**config.mk**
```make
export PLATFORM = asap7
export DESIGN_NAME = hazard_controller_flat
export DESIGN_NICKNAME = d
export VERILOG_FILES = /design/src/rtl/hazard_if.sv /design/src/rtl/hazard_controller.sv /design/src/flat_wrapper.sv
export SDC_FILE = /design/constraint.sdc
export NUM_CORES = 1
export LEC_CHECK = 0
export ABC_CLOCK_PERIOD_IN_PS = 470
export BUFFER_PORTS_ARGS = -buffer_cell BUFx2_ASAP7_75t_R
export CAP_MARGIN = 25
export CORE_MARGIN = 1
export CORE_UTILIZATION = 25
export CORNER = BC
export CTS_CLUSTER_SIZE = 10
export DETAILED_ROUTE_END_ITERATION = 10
export HOLD_SLACK_MARGIN = 8.0
export PLACE_DENSITY = 0.53
export SYNTH_ARGS = -nofsm -noshare
export SYNTH_HDL_FRONTEND = slang
export SYNTH_SLANG_ARGS = --single-unit
```
**constraint.sdc**
```tcl
# times in ps, capacitances in fF
create_clock -name clk -period 470 [get_ports clk]
set_clock_uncertainty 20 [all_clocks]
set_input_delay 47 -clock clk [delete_from_list [all_inputs] [get_ports clk]]
set_output_delay 47 -clock clk [all_outputs]
set_load 10 [all_outputs]
```
**src/rtl/hazard_if.sv**
```systemverilog
// hazard_if: pipeline hazard signals between the datapath and the hazard controller
interface hazard_if;
    logic [4:0]  Rs1D, Rs2D, Rs1E, Rs2E, RdE, RdM, RdW;
    logic        RegWriteM, RegWriteW, LoadE, PCSrcE, MDStartE;
    logic        StallF, StallD, StallE, FlushD, FlushE, FlushM;
    logic [1:0]  ForwardAE, ForwardBE;
    logic [15:0] StallCount;
    modport slave (
        input  Rs1D, Rs2D, Rs1E, Rs2E, RdE, RdM, RdW, RegWriteM, RegWriteW, LoadE, PCSrcE, MDStartE,
        output StallF, StallD, StallE, FlushD, FlushE, FlushM, ForwardAE, ForwardBE, StallCount
    );
    modport master (
        output Rs1D, Rs2D, Rs1E, Rs2E, RdE, RdM, RdW, RegWriteM, RegWriteW, LoadE, PCSrcE, MDStartE,
        input  StallF, StallD, StallE, FlushD, FlushE, FlushM, ForwardAE, ForwardBE, StallCount
    );
endinterface

```
**src/rtl/hazard_controller.sv**
```systemverilog
// hazard_controller: forwarding, load-use/branch hazards and multi-cycle op stalls for a 5-stage pipeline
module hazard_controller #(
    parameter int MD_LAT = 4
) (
    input logic clk,
    input logic rst,
    hazard_if.slave h
);
    localparam logic [1:0] IDLE = 2'd0, BUSY = 2'd1, LAST = 2'd2;
    logic [1:0]  state;
    logic [3:0]  cnt;
    logic [15:0] stall_count;
    logic        lw_stall, md_stall, stall_f;
    always_comb begin
        lw_stall = h.LoadE && h.RdE != 5'd0 && (h.RdE == h.Rs1D || h.RdE == h.Rs2D);
        md_stall = (state == IDLE && h.MDStartE) || state == BUSY;
        // every hazard output is forced quiet while reset is held
        stall_f = rst && (md_stall || lw_stall);
        h.StallF = stall_f;
        h.StallD = stall_f;
        h.StallE = rst && md_stall;
        h.FlushM = rst && md_stall;
        h.FlushD = rst && !md_stall && h.PCSrcE;
        h.FlushE = rst && !md_stall && (lw_stall || h.PCSrcE);
        h.ForwardAE = !rst ? 2'b00 :
                      (h.RegWriteM && h.RdM != 5'd0 && h.RdM == h.Rs1E) ? 2'b10 :
                      (h.RegWriteW && h.RdW != 5'd0 && h.RdW == h.Rs1E) ? 2'b01 : 2'b00;
        h.ForwardBE = !rst ? 2'b00 :
                      (h.RegWriteM && h.RdM != 5'd0 && h.RdM == h.Rs2E) ? 2'b10 :
                      (h.RegWriteW && h.RdW != 5'd0 && h.RdW == h.Rs2E) ? 2'b01 : 2'b00;
        h.StallCount = stall_count;
    end
    always_ff @(posedge clk or negedge rst) begin
        if (!rst) begin
            state       <= IDLE;
            cnt         <= 4'd0;
            stall_count <= 16'd0;
        end else begin
            state <= (state == IDLE) ? (h.MDStartE ? ((MD_LAT > 2) ? BUSY : LAST) : IDLE) :
                     (state == BUSY) ? ((cnt == 4'd1) ? LAST : BUSY) : IDLE;
            cnt   <= (state == IDLE && h.MDStartE) ? 4'(MD_LAT - 2) :
                     (state == BUSY && cnt != 4'd1) ? cnt - 4'd1 : 4'd0;
            if (stall_f && stall_count != 16'hFFFF)
                stall_count <= stall_count + 16'd1;
        end
    end
endmodule

```
**src/flat_wrapper.sv**
```systemverilog
// flat-port wrapper written by rule: the top's interface ports become plain ports
module hazard_controller_flat 
#(
    parameter int MD_LAT = 4
)
  (clk, rst, h_Rs1D, h_Rs2D, h_Rs1E, h_Rs2E, h_RdE, h_RdM, h_RdW, h_RegWriteM, h_RegWriteW, h_LoadE, h_PCSrcE, h_MDStartE, h_StallF, h_StallD, h_StallE, h_FlushD, h_FlushE, h_FlushM, h_ForwardAE, h_ForwardBE, h_StallCount);
  hazard_if h_i ();
  input logic clk;
  input logic rst;
  input wire logic [$bits(h_i.Rs1D)-1:0] h_Rs1D;
  input wire logic [$bits(h_i.Rs2D)-1:0] h_Rs2D;
  input wire logic [$bits(h_i.Rs1E)-1:0] h_Rs1E;
  input wire logic [$bits(h_i.Rs2E)-1:0] h_Rs2E;
  input wire logic [$bits(h_i.RdE)-1:0] h_RdE;
  input wire logic [$bits(h_i.RdM)-1:0] h_RdM;
  input wire logic [$bits(h_i.RdW)-1:0] h_RdW;
  input wire logic [$bits(h_i.RegWriteM)-1:0] h_RegWriteM;
  input wire logic [$bits(h_i.RegWriteW)-1:0] h_RegWriteW;
  input wire logic [$bits(h_i.LoadE)-1:0] h_LoadE;
  input wire logic [$bits(h_i.PCSrcE)-1:0] h_PCSrcE;
  input wire logic [$bits(h_i.MDStartE)-1:0] h_MDStartE;
  output wire logic [$bits(h_i.StallF)-1:0] h_StallF;
  output wire logic [$bits(h_i.StallD)-1:0] h_StallD;
  output wire logic [$bits(h_i.StallE)-1:0] h_StallE;
  output wire logic [$bits(h_i.FlushD)-1:0] h_FlushD;
  output wire logic [$bits(h_i.FlushE)-1:0] h_FlushE;
  output wire logic [$bits(h_i.FlushM)-1:0] h_FlushM;
  output wire logic [$bits(h_i.ForwardAE)-1:0] h_ForwardAE;
  output wire logic [$bits(h_i.ForwardBE)-1:0] h_ForwardBE;
  output wire logic [$bits(h_i.StallCount)-1:0] h_StallCount;
  assign h_i.Rs1D = h_Rs1D;
  assign h_i.Rs2D = h_Rs2D;
  assign h_i.Rs1E = h_Rs1E;
  assign h_i.Rs2E = h_Rs2E;
  assign h_i.RdE = h_RdE;
  assign h_i.RdM = h_RdM;
  assign h_i.RdW = h_RdW;
  assign h_i.RegWriteM = h_RegWriteM;
  assign h_i.RegWriteW = h_RegWriteW;
  assign h_i.LoadE = h_LoadE;
  assign h_i.PCSrcE = h_PCSrcE;
  assign h_i.MDStartE = h_MDStartE;
  assign h_StallF = h_i.StallF;
  assign h_StallD = h_i.StallD;
  assign h_StallE = h_i.StallE;
  assign h_FlushD = h_i.FlushD;
  assign h_FlushE = h_i.FlushE;
  assign h_FlushM = h_i.FlushM;
  assign h_ForwardAE = h_i.ForwardAE;
  assign h_ForwardBE = h_i.ForwardBE;
  assign h_StallCount = h_i.StallCount;
  hazard_controller #(.MD_LAT(MD_LAT)) u_core (.clk(clk), .rst(rst), .h(h_i));
endmodule
```
# [Word-level counts from Yosys, hierarchy flattened]
# Index checks and enable logic that the tools add are counted.
[op_classes] n_reduce_logical=25 eq_ne=10 muxes=12 add_sub_neg=2
[ops] op="5-bit equality test" n=6
[ops] op="16-bit by 1-bit adder with 16-bit output (second input constant)" n=1
[ops] op="1-bit logical AND" n=16
[ops] op="16-bit != test (second input constant)" n=1
[ops] op="5-bit nonzero test" n=3
[ops] op="2-bit two-way mux" n=7
[ops] op="4-bit two-way mux" n=2
[ops] op="4-bit by 1-bit equality test with 1-bit output (second input constant)" n=1
[ops] op="1-bit logical OR" n=4
[ops] op="4-bit by 1-bit != test with 1-bit output (second input constant)" n=1
[ops] op="4-bit by 1-bit subtractor with 4-bit output (second input constant)" n=1
[ops] op="1-bit two-way mux" n=3
[ops] op="2-bit by 1-bit equality test with 1-bit output (second input constant)" n=1
[ops] op="2-bit logical NOT" n=1
[ops] op="1-bit logical NOT" n=1
[totals] reg_bits=22 inputBits=42 output_inout_bits=26 wordCells=52

# [Depth between registers and ports, before layout]
# Gate-level depths: netlist of the first run.
[depth] depth_word=6 depth_mapped=7 depth_no_buf=6

# [Worst setup path after synthesis of the first run]
# OpenSTA, ideal clock, no wires.
[synth_timing] kind="input to output" from="input port h_RdE[4]" to="output port h_StallF" arrival_time_ps=191.6 n_path_buf=2 path_slack_ps=211.4 cell_stages=6 t_required_ps=403.0 cell_sequence="XNOR2x2 > AND5x1 > OA21x2 > OA21x2 > BUFx2 > BUFx2"
[synth_between] elab_chain_cells=5 word_cells_on_any_way=8 cone_classes="eq/ne (2); reduce/logical (6)"
[synth_rtl] element="from (decl)" line_no="flat_wrapper.sv:14" text="input wire logic [$bits(h_i.RdE)-1:0] h_RdE;"
[synth_rtl] element="5-bit equality test or 5-bit nonzero test (tied branches)" line_no="hazard_controller.sv:15" text="lw_stall = h.LoadE && h.RdE != 5'd0 && (h.RdE == h.Rs1D || h.RdE == h.Rs2D);"
[synth_rtl] element="1-bit logical OR or 1-bit logical AND (tied branches)" line_no="hazard_controller.sv:15"
[synth_rtl] element="1-bit logical AND *" line_no="hazard_controller.sv:15"
[synth_rtl] element="1-bit logical OR *" line_no="hazard_controller.sv:18" text="stall_f = rst && (md_stall || lw_stall);"
[synth_rtl] element="1-bit logical AND *" line_no="hazard_controller.sv:18"
[synth_rtl] element="to (decl)" line_no="flat_wrapper.sv:22" text="output wire logic [$bits(h_i.StallF)-1:0] h_StallF;"
# Every way passes the cells marked *; elsewhere a longest branch is shown, timed or not.

# [Final worst setup path of the first run]
[layout_timing] from="input port rst" to="output port h_ForwardBE[0]"
[layout_between] elab_chain_cells=1
[layout_rtl] element="from (decl)" line_no="flat_wrapper.sv:9" text="input logic rst;"
[layout_rtl] element="2-bit two-way mux" line_no="hazard_controller.sv:28" text="h.ForwardBE = !rst ? 2'b00 :"
[layout_rtl] element="to (decl)" line_no="flat_wrapper.sv:29" text="output wire logic [$bits(h_i.ForwardBE)-1:0] h_ForwardBE;"
# Every way passes these cells.

==> out/qor.yml, run 1 <==
sta:
  setup_tns_ps: 0
  max_clock_freq_ghz: 3.56
  setup_viol: 0
  rsz0062_at_grt: "false"
  fin_crit_sh: 0.598
  max_slew.worst_pin.slew_ps: 98.0
  hold_violations: 0
  fin_crit_ps: 281
  slew_headroom: 0.694
  slew_viol_final: 0
pwr:
  power.density_nw_per_um2: 12300
  power_w: 0.000391
  power.leakage_nw: 19.1
  peakVddDrop_mv: 2.84
finish:
  layout.nets: 291
  area_growth_pct: 32.9
  drive_gt1_frac: 0.565
  antenna_cells: 0
  fillers: 469
floorplanning:
  core_sq_um: 91.9
  start_util: 0.260
  io_pins: 68
  dieArea_sq_um: 139
  die_h_um: 11.8
  die_w_um: 11.8
  rows: 35
place:
  port_buffers: 67
  place.gp.congestion: 0.557
  post-dp-hpwl_um: 441
routing:
  drt_wl_total_um: 510
  remaining_drc_errors: 0
  dr.first_iter.drc_count: 18
  wire_per_inst_um: 1.60
  m2_length_um: 189
  wl_m3_um: 231
  ant_nets: 0
  drt-vias-per-instance: 5.47
  drt_first_pass_iters: 3
  wl_m4_um: 36
  vias: 1741
synthesis:
  synth.avg_cell_area_sq_um: 0.150
  mappedNetlistArea_sq_um: 23.9
  synth_seq_area_share: 0.349
  synth_warnings: 1
  syn_inst: 160
  ys_ff_latch: 22
  synth_top_area_cell: "DFFASRHQNx1"
  synth_cell_types: 27
  synth_top_area_frac: 0.349
  synth_area_leaders: "DFFASRHQNx1 (35%), XNOR2x2 (25%), XNOR2x1 (3.7%), INVx1 (3.5%), AND2x2 (3.3%)"
critical_path:
  r2r-end: "u_core.h.StallCount[12]"
  slowest_stage: "BUFx2"
  r2r_cells: 6
  critPathMaxStageDelay_ps: 47
  path_max_fanout: 30
  worstPathRequired_ps: 403
  end_kind: "output port"
  cp_common_cell: "BUFx2"
  crit_family: "buffers and inverters"
  arrival_ps: 214
  startpoint_type: "primary input"
  cp_cell_sequence: "BUFx2 -> BUFx2 -> AND3x1 -> AND4x1 -> AND4x1 -> BUFx2"
  crit_buf_inv: 3
  worstReg2RegStart: "u_core.h.StallCount[0]"
  path_class: "in -> out"
  worst-r2r-setup-slack_ps: 195
cts:
  cts.path.max_buffers: 2
  ctsResizeCount: 0
  postCtsSetupBuffers: 0
  clk_pin_slew_ps: 28
  clockRootBuffer: "BUFx2"
  cts.htree.levels: 1
  cts_tree: "built"
  cts.sink_count: 22
  clk_latency_ps: 36
  numCtsBuffers: 3
grt:
  grt_max_degree: 31
  grt.total_usage: 0.0455
  grt_pass1_wl_um: 799
  grt_overflow: 0
  grt_pass1_vias: 1830
hold_path:
  hp-class: "in -> async"
run:
  drv_cap: 0
run_status:
  status: "completed"
[logic make-up after synthesis]
family,synth area share
and+or+nand+nor,0.235
xor gates and xnor gates,0.285
buffers and inverters,0.0530
DFF,0.349
AOI/OAI and AO/OA,0.0774
other,0.00183
[layout by cell type (no fill, tap or decap)]
cell and instances:
NAND3x2 1, OA211x2 1, DFFASRHQNx1 22, AND5x1 4
OR2x2 2, NAND2x1 2, AND2x2 9, OR3x1 4
AOI21x1 3, AND3x1 6, OR2x4 1, OA21x2 7
OA22x2 1, AO21x1 2, OR3x4 5, OAI21x1 3
BUFx2 71, XNOR2x2 37, OR5x1 3, OR4x1 2
AND4x1 6, OR4x2 4, XNOR2x1 5, NOR2x1 5
BUFx8 1, INVx1 19, TIEHIx1 22
[Yosys cell counts]
cell type / instances
OR3x4: 5
BUFx2: 4
NAND3x2: 1
OA211x2: 1
AND5x1: 4
AND3x1: 6
OA22x2: 1
BUFx6f: 1
INVx1: 19
OR4x1: 2
AOI21x1: 3
NOR2x1: 5
OR2x2: 2
OAI21x1: 3
OA21x2: 7
NAND2x1: 2
OR4x2: 4
AND4x1: 6
DFFASRHQNx1: 22
XNOR2x1: 5
OR2x4: 1
OR5x1: 3
AO21x1: 2
TIEHIx1: 1
AND2x2: 9
XNOR2x2: 37
OR3x1: 4
[timing repair]
action                                  4_1_cts  5_1_grt
endpoints found under the setup margin        0        0
hold endpoints to repair                     22        0
hold buffers                                  1        0
[sequential cells by signal, summed over array words and instances (netlist names)]
register / cells
u_core.cnt: 4
u_core.state: 2
u_core.h.StallCount: 16
[how the worst max path moves through the flow]
| stage | startpoint | to | slack [ps] | cells after the start |
|---|---|---|---|---|
| 2_1_floorplan | h_RdE[4] | h_StallF | 211 | 6 |
| 3_3_place_gp | rst | h_ForwardBE[0] | 202 | 5 |
| 3_5_place_dp | u_core.h.StallCount[0] | u_core.h.StallCount[8] | 200 | 6 |
| 4_1_cts | rst | h_ForwardBE[0] | 190 | 6 |
| 5_1_grt | rst | h_ForwardAE[0] | 183 | 6 |
| 6_report | rst | h_ForwardBE[0] | 189 | 6 |
[routing by layer]
layer	GRT usage	part of all wire
M6	0	0
M3	0.0876	0.45
M4	0.0152	0.071
M7	0	0
M5	0.0300	0.10
M2	0.0918	0.37
[power breakdown]
group	switching, W	internal [W]	leakage (nW)
logic	0.000130	0.000100	16.3
registers	0.0000266	0.0000938	2.48
clock network	0.0000219	0.0000183	0.283
total	0.000178	0.000212	19.1
[stage by stage]
| stage | utilization | cells | worst slack (ps) | instance area (sq um) | hold WS, ps |
|---|---|---|---|---|---|
| after detailed placement | 0.341 | 313 | 200 | 31.3 | 24.9 |
| after global routing | 0.346 | 318 | 183 | 31.8 | 13.7 |
| after global placement | 0.341 | 313 | 202 | 31.3 | 24.9 |
| final | 0.346 | 318 | 189 | 31.8 | 12.3 |
| after CTS | 0.346 | 318 | 190 | 31.8 | 14.1 |
| after floorplan | - | 181 | 211 | 24.8 | 10.1 |
[layout make-up]
cell class                      count  area (sq um)  share of cell area
Inverter                           19         0.831              0.0261
Timing Repair Buffer               68          4.96               0.156
Sequential cell                    22          8.34               0.262
Tie cell                           22         0.962              0.0303
Tap cell                           70          2.04              0.0642
Clock buffer                        4         0.394              0.0124
Multi-Input combinational cell    113          14.3               0.449
Power figures use the tool's default switching activity.
==> run 2, diff against run 1 <==
Settings changed: ABC_AREA set to 1, ABC_CLOCK_PERIOD_IN_PS 470 to 247.
Clock period 470 ps to 247 ps, I/O delays scaled along.
==> run 2 against run 1 <==
Against the previous run:
- flip-flop and latch count stayed put
- clock power up 91%
- total power rose by 92%
- die area rose by 27%
- synthesized cell count grew 45%
- critical endpoint is now h_StallF
==> out/qor.yml, run 2 <==
sta:
  max_slew.worst_pin.slew_ps: 73.0
  fin_crit_ps: 240
  setup_viol: 0
  hold_violations: 0
  slew_viol_final: 0
  fin_crit_sh: 0.970
  max_clock_freq_ghz: 4.17
  slew_headroom: 0.772
finish:
  final-seq-area_sq_um: 8.34
  antenna_cells: 0
  fillers: 611
  drive_gt1_frac: 0.464
  multi_input_area_sq_um: 20.2
  final_common_cell: "BUFx2"
  layout.nets: 375
  largest_register_ffs: 16
  fin_util: 0.325
  area_growth_pct: 27.6
  layout_common_cells: "BUFx2 (69), INVx1 (29), XOR2x2 (24)"
pwr:
  seq_power_share: 0.255
  switching_share: 0.482
  power.density_nw_per_um2: 18500
  peakVddDrop_mv: 5.58
  power_w: 0.000748
  p_sw_w: 0.000360
  intPower_w: 0.000388
  pwr-share-comb: 0.643
  power_frac_clock: 0.102
  power.leakage_nw: 24.2
routing:
  ant_nets: 0
  drt_first_pass_iters: 3
  drt_wl_total_um: 654
  vias: 2224
  wire_per_inst_um: 1.58
  remaining_drc_errors: 0
  drt-vias-per-instance: 5.37
  dr.first_iter.drc_count: 51
critical_path:
  worstPathRequired_ps: 202
  path_max_fanout: 5
  crit_family: "flip-flops"
  cp_cell_sequence: "AND2x2 -> AO21x1 -> INVx1 -> AOI21x1 -> BUFx2"
  end_kind: "output port"
  path_class: "reg -> out"
  critPathMaxStageDelay_ps: 51
  startpoint_type: "register"
  slowest_stage: "DFFASRHQNx1"
  arrival_ps: 195
  crit_buf_inv: 2
  worst-r2r-setup-slack_ps: 10
cts:
  cts.path.max_buffers: 2
  numCtsBuffers: 3
  clk_pin_slew_ps: 20
  cts_tree: "built"
  clk_latency_ps: 41
  clockRootBuffer: "BUFx4"
  cts.htree.levels: 1
  cts.sink_count: 22
floorplanning:
  core_sq_um: 124
  start_util: 0.255
  dieArea_sq_um: 176
  io_pins: 68
  die_w_um: 13.3
  rows: 41
  die_h_um: 13.3
grt:
  grt_use_m3: 0.0881
  grt_overflow: 0
  grt_max_degree: 23
  use_m2: 0.109
  grt_use_m4: 0.0263
  grt_pass1_wl_mm: 1.09
  grt.total_usage: 0.0469
  grt-busiest-layer: "M2"
  grt_pass1_vias: 2228
hold_path:
  hp-class: "in -> reg"
place:
  place.gp.congestion: 0.522
  post-dp-hpwl_um: 548
  port_buffers: 67
synthesis:
  syn_inst: 232
  synth_top_area_frac: 0.263
  synth_fa_ha_area_frac: 0
  synth_compound_area_frac: 0.121
  synth_comb_area_leader: "simple AND/OR/NAND/NOR gates"
  synth-xor-area-share: 0.218
  ys_ff_latch: 22
  post-synth-top-count-cell: "INVx1"
  synth_warnings: 1
  yosys.area_share.simple: 0.300
  synth_top_area_cell: "DFFASRHQNx1"
  synth_area_leaders: "DFFASRHQNx1 (26%), XOR2x2 (12%), XNOR2x2 (9.6%), NAND3x1 (7.6%), OAI21x1 (5.9%)"
  yosys_most_used_dff: "DFFASRHQNx1"
  synth.avg_cell_area_sq_um: 0.137
  synth_cell_types: 28
  synthArstFlopShare: 1.00
  synth_seq_area_share: 0.263
  mappedNetlistArea_sq_um: 31.7
  yosys-top-cells-count: "INVx1 (29), XOR2x2 (24), DFFASRHQNx1 (22)"
run_status:
  status: "completed"
run:
  drv_cap: 0
-- run 2: layout make-up --
cell class | count | area share
timing repair buffer | 83 | 0.159
multi-input combinational | 167 | 0.500
tap | 82 | 0.0591
inverter | 33 | 0.0393
clock buffer | 3 | 0.00757
clock inverter | 1 | 0.00180
timing repair inverter | 1 | 0.00288
tie | 22 | 0.0238
sequential | 22 | 0.206
-- run 2: per-layer routing --
layer  wire length, um  part of all wire  vias up
M1                   -                 -      912
M2                 273              0.42     1192
M3                 297              0.45      105
M4                  74              0.11       15
M5                  10             0.015        0
M6                   0                 0        0
M7                   0                 0        -
-- run 2: power by group through the flow --
stage / clock, W / combinational, W / sequential, W
final: 0.0000766 / 0.000481 / 0.000190
after global routing: 0.0000823 / 0.000501 / 0.000193
after CTS: 0.0000789 / 0.000478 / 0.000192
after detailed placement: 0 / 0.000476 / 0.000195
after global placement: 0 / 0.000474 / 0.000195
after floorplan: 0 / 0.000396 / 0.000196
-- run 2: final timing paths --
path                                        startpoint                     end  depth (start not counted)
worst max-delay path                   u_core.state[1]                h_StallF                          5
worst min register to register         u_core.state[0]           u_core.cnt[0]                          2
max in group asynchronous                          rst  u_core.h.StallCount[9]                          5
worst max register to register  u_core.h.StallCount[1]  u_core.h.StallCount[7]                         10
worst min-delay path                        h_MDStartE           u_core.cnt[1]                          5
min in group asynchronous                          rst           u_core.cnt[0]                          5
-- run 2: worst reg2reg max path, stage delays in order (launching register included) --
cell	delay [ps]
DFFASRHQNx1	50
NOR2x2	15
NAND2x2	15
NOR2x2	16
NAND2x2	17
NOR2x2	15
AND3x1	16
BUFx10	21
INVx6	21
NAND3x1	10
NAND2x1	9
-- run 2: cells by family (layout without fill, tap and decap cells) --
| kind of cell | Yosys count | after routing |
|---|---|---|
| buffers and inverters | 42 | 121 |
| flip-flops | 22 | 22 |
| AO/OA/AOI/OAI | 35 | 35 |
| AND/OR/NAND/NOR | 89 | 89 |
| XOR/XNOR | 43 | 43 |
| other | 1 | 22 |
-- run 2: stage by stage --
step           area, sq um  hold slack (ps)  TNS [ps]  setup slack [ps]  cells
6_report              40.4             10.4         0              7.32    414
5_1_grt               40.4             11.0   -0.0317           -0.0317    414
3_5_place_dp          39.2             26.6         0              6.26    401
4_1_cts               39.9             10.5         0              4.51    410
3_3_place_gp          39.2             26.6         0              10.9    401
2_1_floorplan         32.6            -12.2         0              8.85    253
-- run 2: what timing repair did --
| item | in CTS | in global routing |
|---|---|---|
| setup buffers | 0 | 3 |
| resized for setup | 0 | 6 |
| hold buffers | 5 | 0 |
| hold endpoints to repair | 24 | 0 |
| setup endpoints to repair | 0 | 15 |
==> run 3, diff against run 2 <==
Settings changed: MAX_ROUTING_LAYER set to M5.
==> run 3 against run 2 <==
Against the previous run:
- worst hold slack better by 1.3 ps
- routed wire length down 0.31%
- critical path type is now reg -> reg
- critical path depth up 5
- sequential power about the same
- clock power up 19%
- register-to-register slack worse by 2 ps
- flip-flop and latch count unchanged
- utilization up 0.13 points
- worst setup slack better by 1.0 ps
- combinational power about the same
- largest power group unchanged
- largest cell class unchanged
- final cell count up 0.24%
==> out/qor.yml, run 3 (synthesized netlist as in run 2, its figures left out) <==
floorplanning:
  io_pins: 68
  dieArea_sq_um: 176
  core_sq_um: 124
  die_h_um: 13.3
  start_util: 0.255
  rows: 41
  die_w_um: 13.3
place:
  port_buffers: 67
  pre_cts_ws_ps: 8.41
  place.gp.congestion: 0.557
  post-dp-hpwl_um: 551
finish:
  final-seq-area_sq_um: 8.34
  antenna_cells: 0
  area_growth_pct: 28.1
  layout_common_cells: "BUFx2 (71), INVx1 (29), XOR2x2 (24)"
  drive_gt1_frac: 0.465
  multi_input_area_sq_um: 20.2
  fillers: 605
  largest_register_ffs: 16
  layout.nets: 376
  final_common_cell: "BUFx2"
pwr:
  power.leakage_nw: 24.4
  power.density_nw_per_um2: 18800
  peakVddDrop_mv: 5.47
cts:
  cts.sink_count: 22
  clk_latency_ps: 40
  numCtsBuffers: 3
  clk_pin_slew_ps: 19
  cts.path.max_buffers: 2
  clockRootBuffer: "BUFx4"
  cts.htree.levels: 1
  cts_tree: "built"
grt:
  grt_max_degree: 23
  grt_pass1_wl_mm: 1.07
  grt.total_usage: 0.0602
  grt_pass1_vias: 2243
  grt_overflow: 0
routing:
  drt-vias-per-instance: 5.34
  vias: 2218
  drt_wl_total_um: 652
  remaining_drc_errors: 0
  dr.first_iter.drc_count: 49
  wire_per_inst_um: 1.57
  drt_first_pass_iters: 2
  ant_nets: 0
critical_path:
  worstReg2RegStart: "u_core.h.StallCount[1]"
  worstPathRequired_ps: 254
  startpoint_type: "register"
  path_class: "reg -> reg"
  startpoint: "u_core.h.StallCount[1]"
  arrival_ps: 245
  path_max_fanout: 16
  worst-r2r-setup-slack_ps: 8
  end_kind: "register"
sta:
  fin_crit_ps: 239
  whs_ps: 11.7
  slew_headroom: 0.765
  setup_viol: 0
  slew_viol_final: 0
  fin_crit_sh: 0.966
  worst_slack_ps: 8.32
  hold_violations: 0
  max_slew.worst_pin.slew_ps: 75.1
  max_clock_freq_ghz: 4.19
hold_path:
  min_from: "h_MDStartE"
  hp-class: "in -> reg"
run:
  drv_cap: 0
run_status:
  status: "completed"
[run 3: cell count changes in the layout (fill, tap and decap cells not counted)]
cell   previous run  this run
BUFx2            69        71
INVx3             1         0
BUFx3            12        11
BUFx8             0         1
[run 3: worst max-delay path, stage by stage (launching register included)]
cell         delay [ps]
DFFASRHQNx1          53
NOR2x2               16
NAND2x2              15
NOR2x2               14
NAND2x2              17
NOR2x2               14
AND3x1               16
BUFx10               22
INVx6                13
NAND3x1               9
NAND2x1               9
[run 3: metrics by stage]
stage	setup TNS (ps)	area (sq um)	utilization	std cells	total power, W
2_1_floorplan	0	32.6	-	253	0.000592
3_3_place_gp	0	39.2	0.315	401	0.000670
3_5_place_dp	0	39.2	0.315	401	0.000671
4_1_cts	0	40.1	0.322	410	0.000762
5_1_grt	-0.267	40.6	0.326	415	0.000791
6_report	0	40.6	0.326	415	0.000764
[run 3: worst paths after layout]
check / end / cells after the start
setup / recovery: u_core.h.StallCount[4] / 10
hold / removal: u_core.cnt[1] / 5
setup reg to reg: u_core.h.StallCount[4] / 10
hold reg to reg: u_core.cnt[0] / 2
max in group asynchronous: u_core.h.StallCount[9] / 5
min in group asynchronous: u_core.cnt[3] / 5
[run 3: area by class of cell]
class | instances | share of cell area
clock buffer | 4 | 0.0119
inverter | 33 | 0.0392
multi-input combinational | 167 | 0.498
sequential | 22 | 0.205
tap | 82 | 0.0589
tie | 22 | 0.0237
timing repair buffer | 84 | 0.160
timing repair inverter | 1 | 0.00287
[run 3: per-layer routing]
layer	up-vias	wire length [um]	part of all wire	global-route usage
M6	0	0	0	-
M7	-	0	0	-
M1	914	-	-	-
M5	0	9	0.014	0.00629
M2	1176	276	0.42	0.108
M4	17	65	0.10	0.0229
M3	111	301	0.46	0.0885
[run 3: repair_timing]
action,4_1_cts,5_1_grt
hold buffers,5,0
resized for setup,0,4
setup endpoints to repair,0,13
hold endpoints to repair,24,0
setup buffers,0,4
[run 3: where the power goes]
part	switching, W	total (W)	internal (W)
clock network	0.0000434	0.0000908	0.0000474
logic	0.000280	0.000482	0.000202
registers	0.0000357	0.000192	0.000156
total	0.000359	0.000764	0.000405
